File: config.mk
export PLATFORM = ihp-sg13g2
export DESIGN_NAME = imem_loader
export DESIGN_NICKNAME = d
export VERILOG_FILES = /design/src/rtl/imem_loader_pkg.sv /design/src/rtl/imem_loader_rx_timeout.sv /design/src/rtl/imem_loader.sv
export SDC_FILE = /design/constraint.sdc
export NUM_CORES = 1
export LEC_CHECK = 0
export ABC_AREA = 1
export BUFFER_PORTS_ARGS = -buffer_cell sg13g2_buf_2
export CAP_MARGIN = 10
export CELL_PAD_IN_SITES_DETAIL_PLACEMENT = 1
export CELL_PAD_IN_SITES_GLOBAL_PLACEMENT = 1
export CORE_ASPECT_RATIO = 0.8
export CORE_MARGIN = 30
export CORE_UTILIZATION = 35
export CTS_CLUSTER_SIZE = 8
export DETAILED_ROUTE_END_ITERATION = 10
export GPL_ROUTABILITY_DRIVEN = 1
export PLACE_DENSITY_LB_ADDON = 0.1
export SLEW_MARGIN = 0
export SYNTH_ARGS = -nofsm -noshare
export SYNTH_HDL_FRONTEND = slang
export SYNTH_SLANG_ARGS = --single-unit
File: constraint.sdc
create_clock -name clk -period 2 [get_ports clk]
set_input_delay 0.5 -clock clk [delete_from_list [all_inputs] [get_ports clk]]
set_output_delay 0.5 -clock clk [all_outputs]
set_load 0.03 [all_outputs]
File: src/rtl/imem_loader_pkg.sv
// loader_pkg: state encoding and frame sync byte shared by the imem loader files
package loader_pkg;
  typedef enum logic [2:0] {IDLE, LEN, DATA, CHK, DONE, ERR} state_t;
  localparam logic [7:0] SYNC_BYTE = 8'hA5;
endpackage

File: src/rtl/imem_loader_rx_timeout.sv
// rx_timeout: inter-byte gap counter (clear, enable in; expired out when the gap would reach TIMEOUT-1)
module rx_timeout #(
  parameter int TIMEOUT = 1_000_000,
  parameter int TO_W = 20
) (
  input  logic clk,
  input  logic rst,
  input  logic clear,
  input  logic enable,
  output logic expired
);
  logic [TO_W-1:0] cnt;
  always_ff @(posedge clk or negedge rst)
    if (!rst) cnt <= '0;
    else cnt <= (clear || !enable) ? '0 : cnt + TO_W'(1);
  assign expired = enable && !clear && cnt == TO_W'(TIMEOUT - 2);
endmodule

File: src/rtl/imem_loader.sv
// imem_loader: UART frame -> imem word writes, then releases cpu_hold and maps pc onto im_addr
module imem_loader
  import loader_pkg::*;
#(
  parameter int ADDR_W = 10,
  parameter int TIMEOUT = 1_000_000,
  parameter int TO_W = 20
) (
  input  logic              clk,
  input  logic              rst,
  input  logic              rx_valid,
  input  logic [7:0]        rx_data,
  input  logic              reload,
  input  logic [31:0]       pc,
  output logic [ADDR_W-1:0] im_addr,
  output logic              im_we,
  output logic [31:0]       im_wdata,
  output logic              cpu_hold,
  output logic              busy,
  output logic              err,
  output logic [ADDR_W:0]   words_loaded
);
  state_t state, nx;
  logic [15:0] len, n;
  logic [1:0] lane;
  logic [23:0] word;
  logic [7:0] chk;
  logic tmo, take, bad_len, last_word, unused;
  assign unused = ^{pc[31:ADDR_W+2], pc[1:0]};
  assign take = rx_valid && !reload;
  assign n = {rx_data, len[7:0]};
  assign bad_len = n == '0 || {1'b0, n} > (17'd1 << ADDR_W);
  // words_loaded has already absorbed the previous word's write by the time the next word completes
  assign last_word = lane == 2'd3 && len == 16'(words_loaded) + 16'd1;
  assign im_addr = im_we ? words_loaded[ADDR_W-1:0] : state == DONE ? pc[ADDR_W+1:2] : '0;
  rx_timeout #(.TIMEOUT(TIMEOUT), .TO_W(TO_W)) u_to (
    .clk(clk), .rst(rst), .clear(rx_valid), .enable(busy), .expired(tmo)
  );
  always_comb begin
    nx = state;
    if (reload) nx = IDLE;
    else if (tmo) nx = ERR;
    else if (rx_valid)
      case (state)
        IDLE:    nx = rx_data == SYNC_BYTE ? LEN : IDLE;
        LEN:     nx = !lane[0] ? LEN : bad_len ? ERR : DATA;
        DATA:    nx = last_word ? CHK : DATA;
        CHK:     nx = rx_data == chk ? DONE : ERR;
        default: nx = state;
      endcase
  end
  always_ff @(posedge clk or negedge rst)
    if (!rst) begin
      state <= IDLE;
      cpu_hold <= 1'b1;
      busy <= 1'b0;
      err <= 1'b0;
      im_we <= 1'b0;
      im_wdata <= '0;
      words_loaded <= '0;
      len <= '0;
      lane <= '0;
      word <= '0;
      chk <= '0;
    end else begin
      state <= nx;
      cpu_hold <= nx != DONE;
      busy <= nx inside {LEN, DATA, CHK};
      err <= nx == ERR;
      im_we <= take && state == DATA && lane == 2'd3;
      if (im_we) words_loaded <= words_loaded + 1'b1;
      if (take && state == IDLE && rx_data == SYNC_BYTE) begin
        chk <= '0;
        lane <= '0;
        words_loaded <= '0;
      end
      if (take && state == LEN) begin
        chk <= chk ^ rx_data;
        lane <= {1'b0, ~lane[0]};
        len <= lane[0] ? n : {8'h00, rx_data};
      end
      if (take && state == DATA) begin
        chk <= chk ^ rx_data;
        lane <= lane + 2'd1;
        word <= {lane == 2'd2 ? rx_data : word[23:16],
                 lane == 2'd1 ? rx_data : word[15:8],
                 lane == 2'd0 ? rx_data : word[7:0]};
        if (lane == 2'd3) im_wdata <= {rx_data, word};
      end
    end
endmodule

# [Word-level counts from Yosys, hierarchy flattened]
# Index checks and enable logic that the tools add are counted.
[classes] addsub=4 magnitude_cmp=1 eq_ne=16 mux=21 bitwise_logic=2 n_reduce_logical=25
[op_table] cell="2-to-1 mux 8 bit" count=3
[op_table] cell="2-to-1 mux 11 bit" count=2
[op_table] cell="adder 20 x 1 -> 20 bit (second input constant)" count=1
[op_table] cell="== test 20 bit (second input constant)" count=1
[op_table] cell="2-to-1 mux 10 bit" count=2
[op_table] cell="2-to-1 mux 20 bit" count=1
[op_table] cell="== test 16 x 12 -> 1 bit" count=1
[op_table] cell="> comparator 16 x 11 -> 1 bit (second input constant)" count=1
[op_table] cell="logical NOT 16 bit" count=1
[op_table] cell="2-to-1 mux 16 bit" count=1
[op_table] cell="2-to-1 mux 3 bit" count=5
[op_table] cell="adder 11 x 1 -> 12 bit (second input constant)" count=1
[op_table] cell="== test 3 x 2 -> 1 bit (second input constant)" count=4
[op_table] cell="one-hot mux 3 bit (4 select lines)" count=1
[op_table] cell="adder 11 x 1 -> 11 bit (second input constant)" count=1
[op_table] cell="AND reduction 2 bit" count=5
[op_table] cell="logical AND 1 bit" count=9
[op_table] cell="== test 8 bit" count=1
[op_table] cell="== test 8 bit (second input constant)" count=1
[op_table] cell="bitwise XOR 8 bit" count=1
[op_table] cell="== test 3 x 1 -> 1 bit (second input constant)" count=2
[op_table] cell="== test 3 bit (second input constant)" count=2
[op_table] cell="2-to-1 mux 2 bit" count=3
[op_table] cell="nonzero test 3 bit" count=2
[op_table] cell="other kinds (11)" count=17
[word_totals] ff_bits=120 input_bits=44 word_cells=84

# [Depth between registers and ports, before layout]
# Gate-level depths: netlist of run 1.
[depth] word_depth=10 mapped_depth=19

# [Modules after synthesis]
# From an unflattened synthesis of run 1, not the netlist that was laid out.
[unflattened] hier_cells=607 hier_area_um2=10231.4
[by_module_without_submodules] mod="imem_loader" instances=1 cells_per_inst=488 area_each_um2=8426.1 seq_area_each_um2=4898.9
[by_module_without_submodules] mod="rx_timeout" instances=1 cells_per_inst=119 area_each_um2=1805.3 seq_area_each_um2=979.8

# [Worst setup path after synthesis of run 1]
# Ideal clock, no wire load.
[synth_timing] kind="register to register" start="register words_loaded[0]" end="register busy" setup_ns=0.124 t_arrival_ns=1.545 required_time_ns=1.876 setup_slack_ns=0.331 path_stages_with_launch=19 path_buffers=2 cell_sequence="dfrbpq_1 -> buf_8 -> nand2_2 -> nor3_2 -> nand4_1 -> buf_4 -> nor3_2 -> nand2_1 -> nand2_1 -> nand2_1 -> nand2_1 -> nand2_1 -> nor2b_1 -> nand2_1 -> nand2_1 -> nand2_1 -> nand2_1 -> nand2_1 -> a21oi_1"
[synth_via] elab_chain_len=10 word_cells_on_any_way=12 cone_classes="1 x add/sub; 4 x eq/ne; 5 x mux; 2 x reduce/logical"
[synth_lines] element="start: declaration" line="imem_loader.sv:21" source="output logic [ADDR_W:0] words_loaded"
[synth_lines] element="start signal: assignment" line="imem_loader.sv:71" source="if (im_we) words_loaded <= words_loaded + 1'b1;"
[synth_lines] element="adder 11 x 1 -> 12 bit *" line="imem_loader.sv:34" source="assign last_word = lane == 2'd3 && len == 16'(words_loaded) + 16'd1;"
[synth_lines] element="== test 16 x 12 -> 1 bit *" line="imem_loader.sv:34"
[synth_lines] element="logical AND 1 bit *" line="imem_loader.sv:34"
[synth_lines] element="2-to-1 mux 1 bit *" line="imem_loader.sv:47" source="DATA: nx = last_word ? CHK : DATA;"
[synth_lines] element="one-hot mux 3 bit (4 select lines) *" line="imem_loader.sv:44" source="case (state)"
[synth_lines] element="2-to-1 mux 3 bit *" line="imem_loader.sv:43" source="else if (rx_valid)"
[synth_lines] element="2-to-1 mux 3 bit *" line="imem_loader.sv:42" source="else if (tmo) nx = ERR;"
[synth_lines] element="2-to-1 mux 3 bit *" line="imem_loader.sv:41" source="if (reload) nx = IDLE;"
[synth_lines] element="== test 3 x 1 -> 1 bit / == test 3 x 2 -> 1 bit (equally long branches)" line="imem_loader.sv:68" source="busy <= nx inside {LEN, DATA, CHK};"
[synth_lines] element="nonzero test 3 bit *" line="imem_loader.sv:68"
[synth_lines] element="end signal: assignment" line="imem_loader.sv:68"
[synth_lines] element="end: declaration" line="imem_loader.sv:19" source="output logic busy,"
# Mark *: on every way between the ends. The rest lies on a longest branch, timed or not.
# A chain may end at the register's enable or synchronous reset.

# [Worst setup path after layout of run 1]
[layout_timing] start="register u_to.cnt[2]" end="register u_to.cnt[19]"
[layout_via] elab_chain_len=2
[layout_lines] element="start: declaration" line="imem_loader_rx_timeout.sv:12" source="logic [TO_W-1:0] cnt;"
[layout_lines] element="start signal: assignment" line="imem_loader_rx_timeout.sv:15" source="else cnt <= (clear || !enable) ? '0 : cnt + TO_W'(1);"
[layout_lines] element="adder 20 x 1 -> 20 bit" line="imem_loader_rx_timeout.sv:15"
[layout_lines] element="2-to-1 mux 20 bit" line="imem_loader_rx_timeout.sv:15"
# No other way between the ends.

==> flow_summary.ini, run 1 <==
[timing]
finClkSkew_ns = 0.00710
worst_slew_pin_slew_ns = 0.388
drv_fanout = 1
setup_viol = 0
maxSlewHeadroom_pct = 84.5
fmax_ghz = 0.547
drv_slew = 0
fin_crit_ns = 1.83
finalHoldViolCount = 0
min_period_over_period_pct = 91.5

[cells_and_area]
drive_above_1_share_pct = 20.6
multi_input_comb_area_mm2 = 0.00365
fillers = 1880
layoutNonFillerInstCount = 772
fin_nets = 810
diodes = 0
stdcell_area_mm2 = 0.0127
seq_area_mm2 = 0.00588
syn2layout_area_growth_pct = 26.6

[floorplanning]
fp.dieW_um = 249
num_rows = 39
taps = 0
die-area_mm2 = 0.0527
die_h_um = 211
start_util_pct = 36.0
pin_count = 101
core-area_mm2 = 0.0278

[worst_setup_path]
crit_type = reg -> reg
critPathSlowestCell = dfrbpq_1
cp.required_ns = 2.24
path_max_fanout = 5
worst_path_most_repeated_cell = nor2b_2
path_delay_family = simple AND/OR/NAND/NOR gates
cp.arrival_ns = 2.07
slowest_delay_ns = 0.19
crit_buf_inv = 0
critPathLaunchType = flip-flop
endpoint_kind = flip-flop
path_cells = nand3_1 -> nor2b_2 -> nand2_2 -> nor2b_2 -> nand2_2 -> nor2b_2 -> nand2_2 -> nor2b_2 -> nand2_2 -> nor2b_2 -> nand2_2 -> nor2b_2 -> nand2_2 -> nor2b_2 -> nand3_1 -> xor2_1 -> nor2_2

[global_routing]
antenna_found_initial = 0
grt_max_degree = 17
grt_usage_pct = 5.72
grt_pass1_wl_um = 34500
grt-ovfl-total = 0
grt_pass1_vias = 5022

[synthesis]
synth-seq-area-share_pct = 58.6
synthesis.nets = 631
netlist_instances = 587
synthFlopType = dfrbpq_1
avgSynthCellArea_um2 = 17.1
ys_types = 25
yosys_warnings = 1
mappedNetlistArea_mm2 = 0.0100
synth_seq_cells = 120

[clock_network]
clk-insertion-delay-late_ns = 0.37
cts_tree = built
cts_root_buffer = buf_8
ctsHoldBuffers = 0
cts.sinks = 120
htree_levels = 5
numCtsBuffers = 49
cts.clk_slew.worst_paths_ns = 0.02
cts_max_path_buffers = 3

[detailed_routing]
antenna_left = 0
via_per_inst = 5.92
via_count = 4569
dr_wl_metal3_um = 10400
metal4_length_um = 261
drt-initial-drc-count = 167
wl_per_cell_um = 29.3
dr.pass1.iters = 4
wl_um = 22600
drt-metal2-wl_um = 11900
drc = 0

[run_status]
status = complete, but fails checks
violations = max-fanout violations

[place]
placed_cell_area_mm2 = 0.0111
gp_routability_congestion = 0.532
place_inst = 706
portBuffers = 78
dp_hpwl_um = 17000

[pwr]
power_frac_seq_pct = 48.8
ir_worst_vdd_uv = 10600
powerDensity_mw_per_mm2 = 535
p_leak_nw = 956
p_sw_share_pct = 15.7
p_comb_share_pct = 2.4
power.internal_mw = 5.73
p_clk_share_pct = 48.8
p_switching_mw = 1.06

[run]
maxCapViolations = 0

[min_path]
hold_class = reg -> reg
## worst reg2reg max path, stage by stage, from the launching register on
cell and delay [ns]:
dfrbpq_1 0.19, nand3_1 0.13, nor2b_2 0.11, nand2_2 0.08, nor2b_2 0.08, nand2_2 0.07
nor2b_2 0.09, nand2_2 0.07, nor2b_2 0.08, nand2_2 0.07, nor2b_2 0.09, nand2_2 0.07
nor2b_2 0.09, nand2_2 0.08, nor2b_2 0.10, nand3_1 0.14, xor2_1 0.13, nor2_2 0.05
## cell usage in the layout (no fill, tap or decap), types with 3 or more instances in the layout
| master | n |
|---|---|
| nor2b_1 | 4 |
| dfrbpq_1 | 118 |
| nor2b_2 | 7 |
| buf_8 | 35 |
| inv_1 | 69 |
| nor2_1 | 48 |
| nand4_1 | 7 |
| and2_1 | 4 |
| o21ai_1 | 75 |
| buf_1 | 58 |
| nand3_1 | 29 |
| buf_4 | 3 |
| nand2b_1 | 8 |
| mux2_1 | 24 |
| nor3_1 | 24 |
| buf_16 | 16 |
| buf_2 | 85 |
| nand2_2 | 7 |
| a21oi_1 | 13 |
| xor2_1 | 11 |
| nor4_1 | 5 |
| xnor2_1 | 10 |
| nand2_1 | 103 |
## power groups by stage
stage          Combinational (mW)  Sequential [mW]  Clock, mW
3_5_place_dp                0.164             3.34          0
5_1_grt                     0.181             3.31       3.49
4_1_cts                     0.166             3.31       3.35
3_3_place_gp                0.161             3.33          0
6_report                    0.163             3.31       3.31
2_1_floorplan              0.0714             3.33          0
## cell families (layout without fill, tap and decap cells)
| logic type | Yosys count | after routing | share of synthesized area (%) |
|---|---|---|---|
| AO/OA/AOI/OAI | 89 | 89 | 8.09 |
| AND/OR/NAND/NOR | 252 | 252 | 20.9 |
| multiplexers | 24 | 24 | 4.34 |
| buffers and inverters | 81 | 266 | 5.00 |
| flip-flops | 120 | 120 | 58.6 |
| XOR/XNOR | 21 | 21 | 3.04 |
## stage by stage
stage / setup WS (ns) / setup TNS (ns) / utilization, % / power [mW] / hold slack, ns
after detailed placement: 0.141 / 0 / 39.8 / 3.50 / 0.284
after global routing: -0.0333 / -0.0488 / 45.6 / 6.98 / 0.285
final: 0.171 / 0 / 45.6 / 6.79 / 0.287
after floorplan: 0.331 / 0 / - / 3.41 / 0.267
after global placement: 0.215 / 0 / 39.8 / 3.50 / 0.278
after CTS: 0.0287 / 0 / 45.4 / 6.83 / 0.290
## final timing paths
| check | endpoint | slack [ns] | cells after the start | from |
|---|---|---|---|---|
| worst max-delay path | u_to.cnt[19] | 0.17 | 17 | u_to.cnt[2] |
| worst min-delay path | u_to.cnt[0] | 0.29 | 1 | u_to.cnt[0] |
| worst max register to register | u_to.cnt[19] | 0.17 | 17 | u_to.cnt[2] |
| worst min register to register | u_to.cnt[0] | 0.29 | 1 | u_to.cnt[0] |
| max in group asynchronous | word[3] | 1.07 | 4 | rst |
| min in group asynchronous | im_wdata[22] | 0.51 | 2 | rst |
## synth_stat cells, types with 8 or more instances
cell      number  area, um^2
dfrbpq_1     120        5880
nand2_1      103         748
o21ai_1       75         680
inv_1         61         332
nor2_1        49         356
nand3_1       29         263
mux2_1        24         435
nor3_1        24         218
buf_1         18         131
a21oi_1       13         118
xor2_1        11         160
xnor2_1       10         145
nand2b_1       8        72.6
## flip-flops by register name, summed over array words and instances (netlist names)
signal,count
im_we,1
err,1
busy,1
words_loaded,11
cpu_hold,1
lane,2
im_wdata,32
u_to.cnt,20
len,16
word,24
chk,8
state,3
## repair_timing
item                                    4_1_cts  5_1_grt
endpoints found under the setup margin        0       11
setup buffers                                 0        9
resized for setup                             0        4
## metal layers
layer / up-vias / GRT usage (%) / share of wire [%]
Metal1: 2396 / - / -
Metal2: 2126 / 13.4 / 53
Metal3: 45 / 9.85 / 46
Metal4: 2 / 0 / 1.2
Metal5: - / 0 / 0.031
## final cells by class
class | instances | area share, %
Multi-Input combinational cell | 386 | 28.7
Inverter | 61 | 2.62
Clock inverter | 8 | 0.343
Sequential cell | 120 | 46.3
Clock buffer | 49 | 11.8
Timing Repair Buffer | 148 | 10.1
(Power assumes the default switching activity.)
==> run 2, diff against run 1 <==
--- a/config.mk
+++ b/config.mk
@@ -16,8 +16,9 @@
 export CTS_CLUSTER_SIZE = 8
 export DETAILED_ROUTE_END_ITERATION = 10
 export GPL_ROUTABILITY_DRIVEN = 1
-export PLACE_DENSITY_LB_ADDON = 0.1
+export PLACE_DENSITY = 0.65
 export SLEW_MARGIN = 0
 export SYNTH_ARGS = -nofsm -noshare
 export SYNTH_HDL_FRONTEND = slang
+export SYNTH_HIERARCHICAL = 1
 export SYNTH_SLANG_ARGS = --single-unit
==> flow_summary.ini, run 2 <==
[run_status]
status = complete, but fails checks
violations = max-fanout violations

[synthesis]
mappedNetlistArea_mm2 = 0.0102
synth_top_area_share_pct = 57.5
yosys_warnings = 4
netlist_instances = 607
netlist.top_cell.by_area = dfrbpq_1
avgSynthCellArea_um2 = 16.9
ys_types = 25
yosysMostFrequentCell = dfrbpq_1
synthTopCellsByArea = dfrbpq_1, nand2_1, o21ai_1, mux2_1, inv_1
synthFlopType = dfrbpq_1
synth-seq-area-share_pct = 57.5
synth_seq_cells = 120
synthesis.nets = 651
synth_commonest_cells = dfrbpq_1, nand2_1, inv_1, o21ai_1, nor2_1

[worst_setup_path]
r2r_start = words_loaded[3]
reg2regPathDepth = 15
critPathLaunchType = flip-flop
crit_path_start = im_we
cp.required_ns = 1.50
path_cells = inv_2 -> buf_1 -> buf_1 -> nand3_1 -> o21ai_1 -> buf_2
path_max_fanout = 8
crit_type = reg -> out
endpoint_kind = output pin
critPathSlowestCell = dfrbpq_1
worst_path_most_repeated_cell = buf_1
slowest_delay_ns = 0.22
cp.arrival_ns = 1.37
r2r_end = busy
reg2reg_slack_ns = 0.19

[cells_and_area]
largest_register_ffs = 32
final_cell_mix = dfrbpq_1, nand2_1, buf_2
diodes = 0
final_common_cell = dfrbpq_1
syn2layout_area_growth_pct = 25.4
stdcell_area_mm2 = 0.0128
drive_above_1_share_pct = 20.4
reg.largest.list = im_wdata: 32 flops, word: 24 flops, u_to/cnt: 20 flops
fin_nets = 823
top_register = im_wdata

[floorplanning]
die-area_mm2 = 0.0535
start_util_pct = 35.5
die_h_um = 213
core-area_mm2 = 0.0288
fp.dieW_um = 251
pin_count = 101
taps = 0
num_rows = 40

[clock_network]
htree_levels = 5
clk-insertion-delay-late_ns = 0.37
numCtsBuffers = 49
cts_root_buffer = buf_8
cts_max_path_buffers = 3
cts_tree = built
cts.clk_slew.worst_paths_ns = 0.02
cts.sinks = 120
ctsHoldBuffers = 0

[timing]
finalHoldViolCount = 0
fin_crit_ns = 1.87
maxSlewHeadroom_pct = 84.6
fmax_ghz = 0.533
fin_setup_tns_ns = 0
setup_viol = 0
final.setup.worst_slack_ns = 0.125
grt_setup_unrepaired = false
finClkSkew_ns = 0.00998
drv_slew = 0
worst_slew_pin_slew_ns = 0.386
drv_fanout = 1
min_period_over_period_pct = 93.7

[pwr]
total_power_mw = 6.80
powerDensity_mw_per_mm2 = 530
p_leak_nw = 1010
ir_worst_vdd_uv = 4090

[detailed_routing]
wl_um = 23700
dr.pass1.iters = 4
drt-initial-drc-count = 199
drc = 0
dr_wl_metal3_um = 11500
wl_per_cell_um = 30.1
via_count = 4627
antenna_left = 0
drt-metal2-wl_um = 12100
via_per_inst = 5.89
metal4_length_um = 51

[global_routing]
grt-ovfl-total = 0
grt_max_degree = 17
antenna_found_initial = 0
grt_pass1_wl_um = 35900
grt_usage_pct = 5.88
grt_pass1_vias = 5116

[place]
dp_slack_ns = 0.150
gp_routability_congestion = 0.577
placed_cell_area_mm2 = 0.0113
dp_hpwl_um = 18000
portBuffers = 78

[min_path]
min_from = len[12]
min_path_cells = 2
min_to = len[12]
hold_class = reg -> reg

[run]
maxCapViolations = 0
## run 2: cell types whose count changed in the layout (fill, tap and decap cells not counted), sizes merged, moves of 4 or more
cell,before,now
nor3,26,30
nand2b,8,2
nand4,7,11
nor4,5,10
nand2,110,119
inv,69,80
buf,197,188
## run 2: area by class of cell
cell class,count,area [um^2]
clock inverters,8,43.5
repair buffers,139,1210
clock buffers,49,1500
multi-input cells,397,3800
fillers,1961,16000
inverters,72,394
flip-flops and latches,120,5880
## run 2: metrics by stage
stage	hold slack [ns]	instances	utilization (%)
after global placement	0.280	727	39.1
after detailed placement	0.282	727	39.1
after global routing	0.298	785	44.5
after CTS	0.289	784	44.5
final	0.286	785	44.5
after floorplan	0.268	607	-
## run 2: cell families (layout without fill, tap and decap cells)
logic type | after synthesis | after routing | share of synthesized area [%]
AND/OR/NAND/NOR | 262 | 262 | 21.7
flip-flops | 120 | 120 | 57.5
buffers and inverters | 90 | 268 | 5.50
AO/OA/AOI/OAI | 89 | 89 | 7.98
multiplexers | 24 | 24 | 4.26
XOR/XNOR | 22 | 22 | 3.12
## run 2: what timing repair did
action / 4_1_cts / 5_1_grt
setup buffers: 0 / 1
endpoints found under the setup margin: 8 / 6
gates resized for setup: 1 / 1
## run 2: critical path: cells and delay by family, from the launching register on
kind / cells / cell delay, ns
buf+inv: 4 / 0.59
flops: 1 / 0.22
simple gates: 1 / 0.13
compound gates: 1 / 0.07
## run 2: layer usage
metal / global-route usage, % / vias up / part of all wire [%]
Metal5: 0 / - / 0
Metal4: 0 / 0 / 0.22
Metal3: 10.4 / 14 / 49
Metal2: 13.4 / 2156 / 51
Metal1: - / 2457 / -
## run 2: power breakdown
group	switching, mW	internal (mW)
sequential	0.0222	3.29
combinational	0.102	0.0531
clock	0.951	2.38
## run 2: worst max path at each step
stage	slack, ns	to	cells after the start
final	0.13	im_addr[9]	6
after global placement	0.19	cpu_hold	12
after CTS	0.02	im_addr[9]	6
after detailed placement	0.15	cpu_hold	12
after floorplan	0.31	busy	14
after global routing	0.02	im_addr[3]	6
==> run 3, diff against run 2 <==
--- a/config.mk
+++ b/config.mk
@@ -16,7 +16,7 @@
 export CTS_CLUSTER_SIZE = 8
 export DETAILED_ROUTE_END_ITERATION = 10
 export GPL_ROUTABILITY_DRIVEN = 1
-export PLACE_DENSITY = 0.65
+export PLACE_DENSITY = 0.78
 export SLEW_MARGIN = 0
 export SYNTH_ARGS = -nofsm -noshare
 export SYNTH_HDL_FRONTEND = slang
==> constraint.sdc (replaced) <==
create_clock -name clk -period 2 [get_ports clk]
set_input_delay 0.1 -clock clk [delete_from_list [all_inputs] [get_ports clk]]
set_output_delay 0.1 -clock clk [all_outputs]
set_load 0.03 [all_outputs]
==> flow_summary.ini, run 3 (synthesis results as in run 2) <==
[place]
dp_hpwl_um = 17500
gp_routability_congestion = 0.546
portBuffers = 78

[cells_and_area]
largest_register_ffs = 32
fillers = 1953
final_common_cell = dfrbpq_1
diodes = 0
multi_input_comb_area_mm2 = 0.00379
reg.largest.list = im_wdata: 32 flops, word: 24 flops, u_to/cnt: 20 flops
drive_above_1_share_pct = 19.8
seq_area_mm2 = 0.00588
final_cell_mix = dfrbpq_1, nand2_1, buf_2
syn2layout_area_growth_pct = 25.1
top_register = im_wdata
fin_nets = 821

[clock_network]
cts.sinks = 120
cts_max_path_buffers = 3
htree_levels = 5
cts_root_buffer = buf_8
postCtsSetupRepairBufs = 0
cts.clk_slew.worst_paths_ns = 0.02
clk-insertion-delay-late_ns = 0.37
ctsHoldBuffers = 5
numCtsBuffers = 49
cts_tree = built
cts_resized = 0

[detailed_routing]
wl_per_cell_um = 29.8
drc = 0
metal4_length_um = 210
antenna_left = 0
dr.pass1.iters = 4
wl_um = 23400
drt-initial-drc-count = 254
via_count = 4645
drt-metal2-wl_um = 12200
via_per_inst = 5.93
topRoutingLayerUsed = Metal4
dr_wl_metal3_um = 10900

[min_path]
min_to = chk[4]
hold_class = in -> reg
min_path_cells = 4
min_from = rx_data[4]

[global_routing]
grt_max_degree = 17
grt-ovfl-total = 0
antenna_found_initial = 0
grt_pass1_vias = 5096
grt_usage_pct = 5.86
grt_pass1_wl_um = 35800

[worst_setup_path]
crit_type = reg -> reg
path_max_fanout = 8
critPathLaunchType = flip-flop
reg2regPathDepth = 14
reg2reg_slack_ns = 0.29
cp.required_ns = 2.23
cp.arrival_ns = 1.94
endpoint_kind = flip-flop
r2r_start = words_loaded[0]
r2r_end = busy

[timing]
setup_viol = 0
drv_slew = 0
fmax_ghz = 0.585
grt_setup_unrepaired = false
min_period_over_period_pct = 85.5
finClkSkew_ns = 0.0154
maxSlewHeadroom_pct = 81.8
drv_fanout = 1
fin_setup_tns_ns = 0
finalHoldViolCount = 0
fin_crit_ns = 1.71
worst_slew_pin_slew_ns = 0.455

[floorplanning]
pin_count = 101
taps = 0
die_h_um = 213
num_rows = 40
die-area_mm2 = 0.0535
start_util_pct = 35.5
fp.dieW_um = 251
core-area_mm2 = 0.0288

[run_status]
violations = max-fanout violations
status = complete, but fails checks

[run]
maxCapViolations = 0

[pwr]
p_leak_nw = 1010
powerDensity_mw_per_mm2 = 531
ir_worst_vdd_uv = 11300
total_power_mw = 6.80
-- run 3: worst max-delay path, stage by stage (launching register included) --
cell	delay, ns
dfrbpq_1	0.28
nand2_2	0.12
nor3_2	0.11
nand4_1	0.18
nor3_2	0.17
nand3_1	0.17
nand3_1	0.08
nand2_1	0.06
nor2_1	0.08
nand2_2	0.08
nand2_2	0.04
nand2_2	0.05
nand2_2	0.05
nand2_2	0.07
a21oi_2	0.06
-- run 3: report_power, final --
group / switching [mW] / internal (mW)
combinational: 0.103 / 0.0579
sequential: 0.0211 / 3.29
clock: 0.942 / 2.38
-- run 3: cell type report --
| type | instances | share of cell area [%] |
|---|---|---|
| Inverter | 72 | 3.06 |
| Clock inverter | 8 | 0.340 |
| Clock buffer | 49 | 11.8 |
| Sequential cell | 120 | 45.9 |
| Multi-Input combinational cell | 397 | 29.6 |
| Timing Repair Buffer | 137 | 9.30 |
-- run 3: layer usage --
| metal | track usage, % | vias to the layer above |
|---|---|---|
| Metal1 | - | 2440 |
| Metal2 | 13.6 | 2163 |
| Metal3 | 10.1 | 42 |
| Metal4 | 0.0486 | 0 |
| Metal5 | 0 | - |
-- run 3: how the worst max path moves through the flow --
stage | slack, ns | from | cells past startpoint | endpoint
after floorplan | 0.31 | words_loaded[0] | 14 | busy
after global placement | 0.33 | words_loaded[0] | 13 | busy
after detailed placement | 0.29 | words_loaded[0] | 13 | busy
after CTS | 0.27 | words_loaded[0] | 13 | busy
after global routing | 0.1 | words_loaded[0] | 14 | busy
final | 0.29 | words_loaded[0] | 14 | busy
-- run 3: stage by stage --
step	setup slack (ns)	cells	utilization [%]	hold WS [ns]	area [um^2]
floorplan	0.312	607	-	0.178	10200
global placement	0.329	721	38.8	0.278	11200
detailed placement	0.287	721	38.8	0.283	11200
CTS	0.269	783	44.4	0.0125	12800
global route	0.0973	783	44.4	0.0205	12800
finish	0.291	783	44.4	0.0271	12800
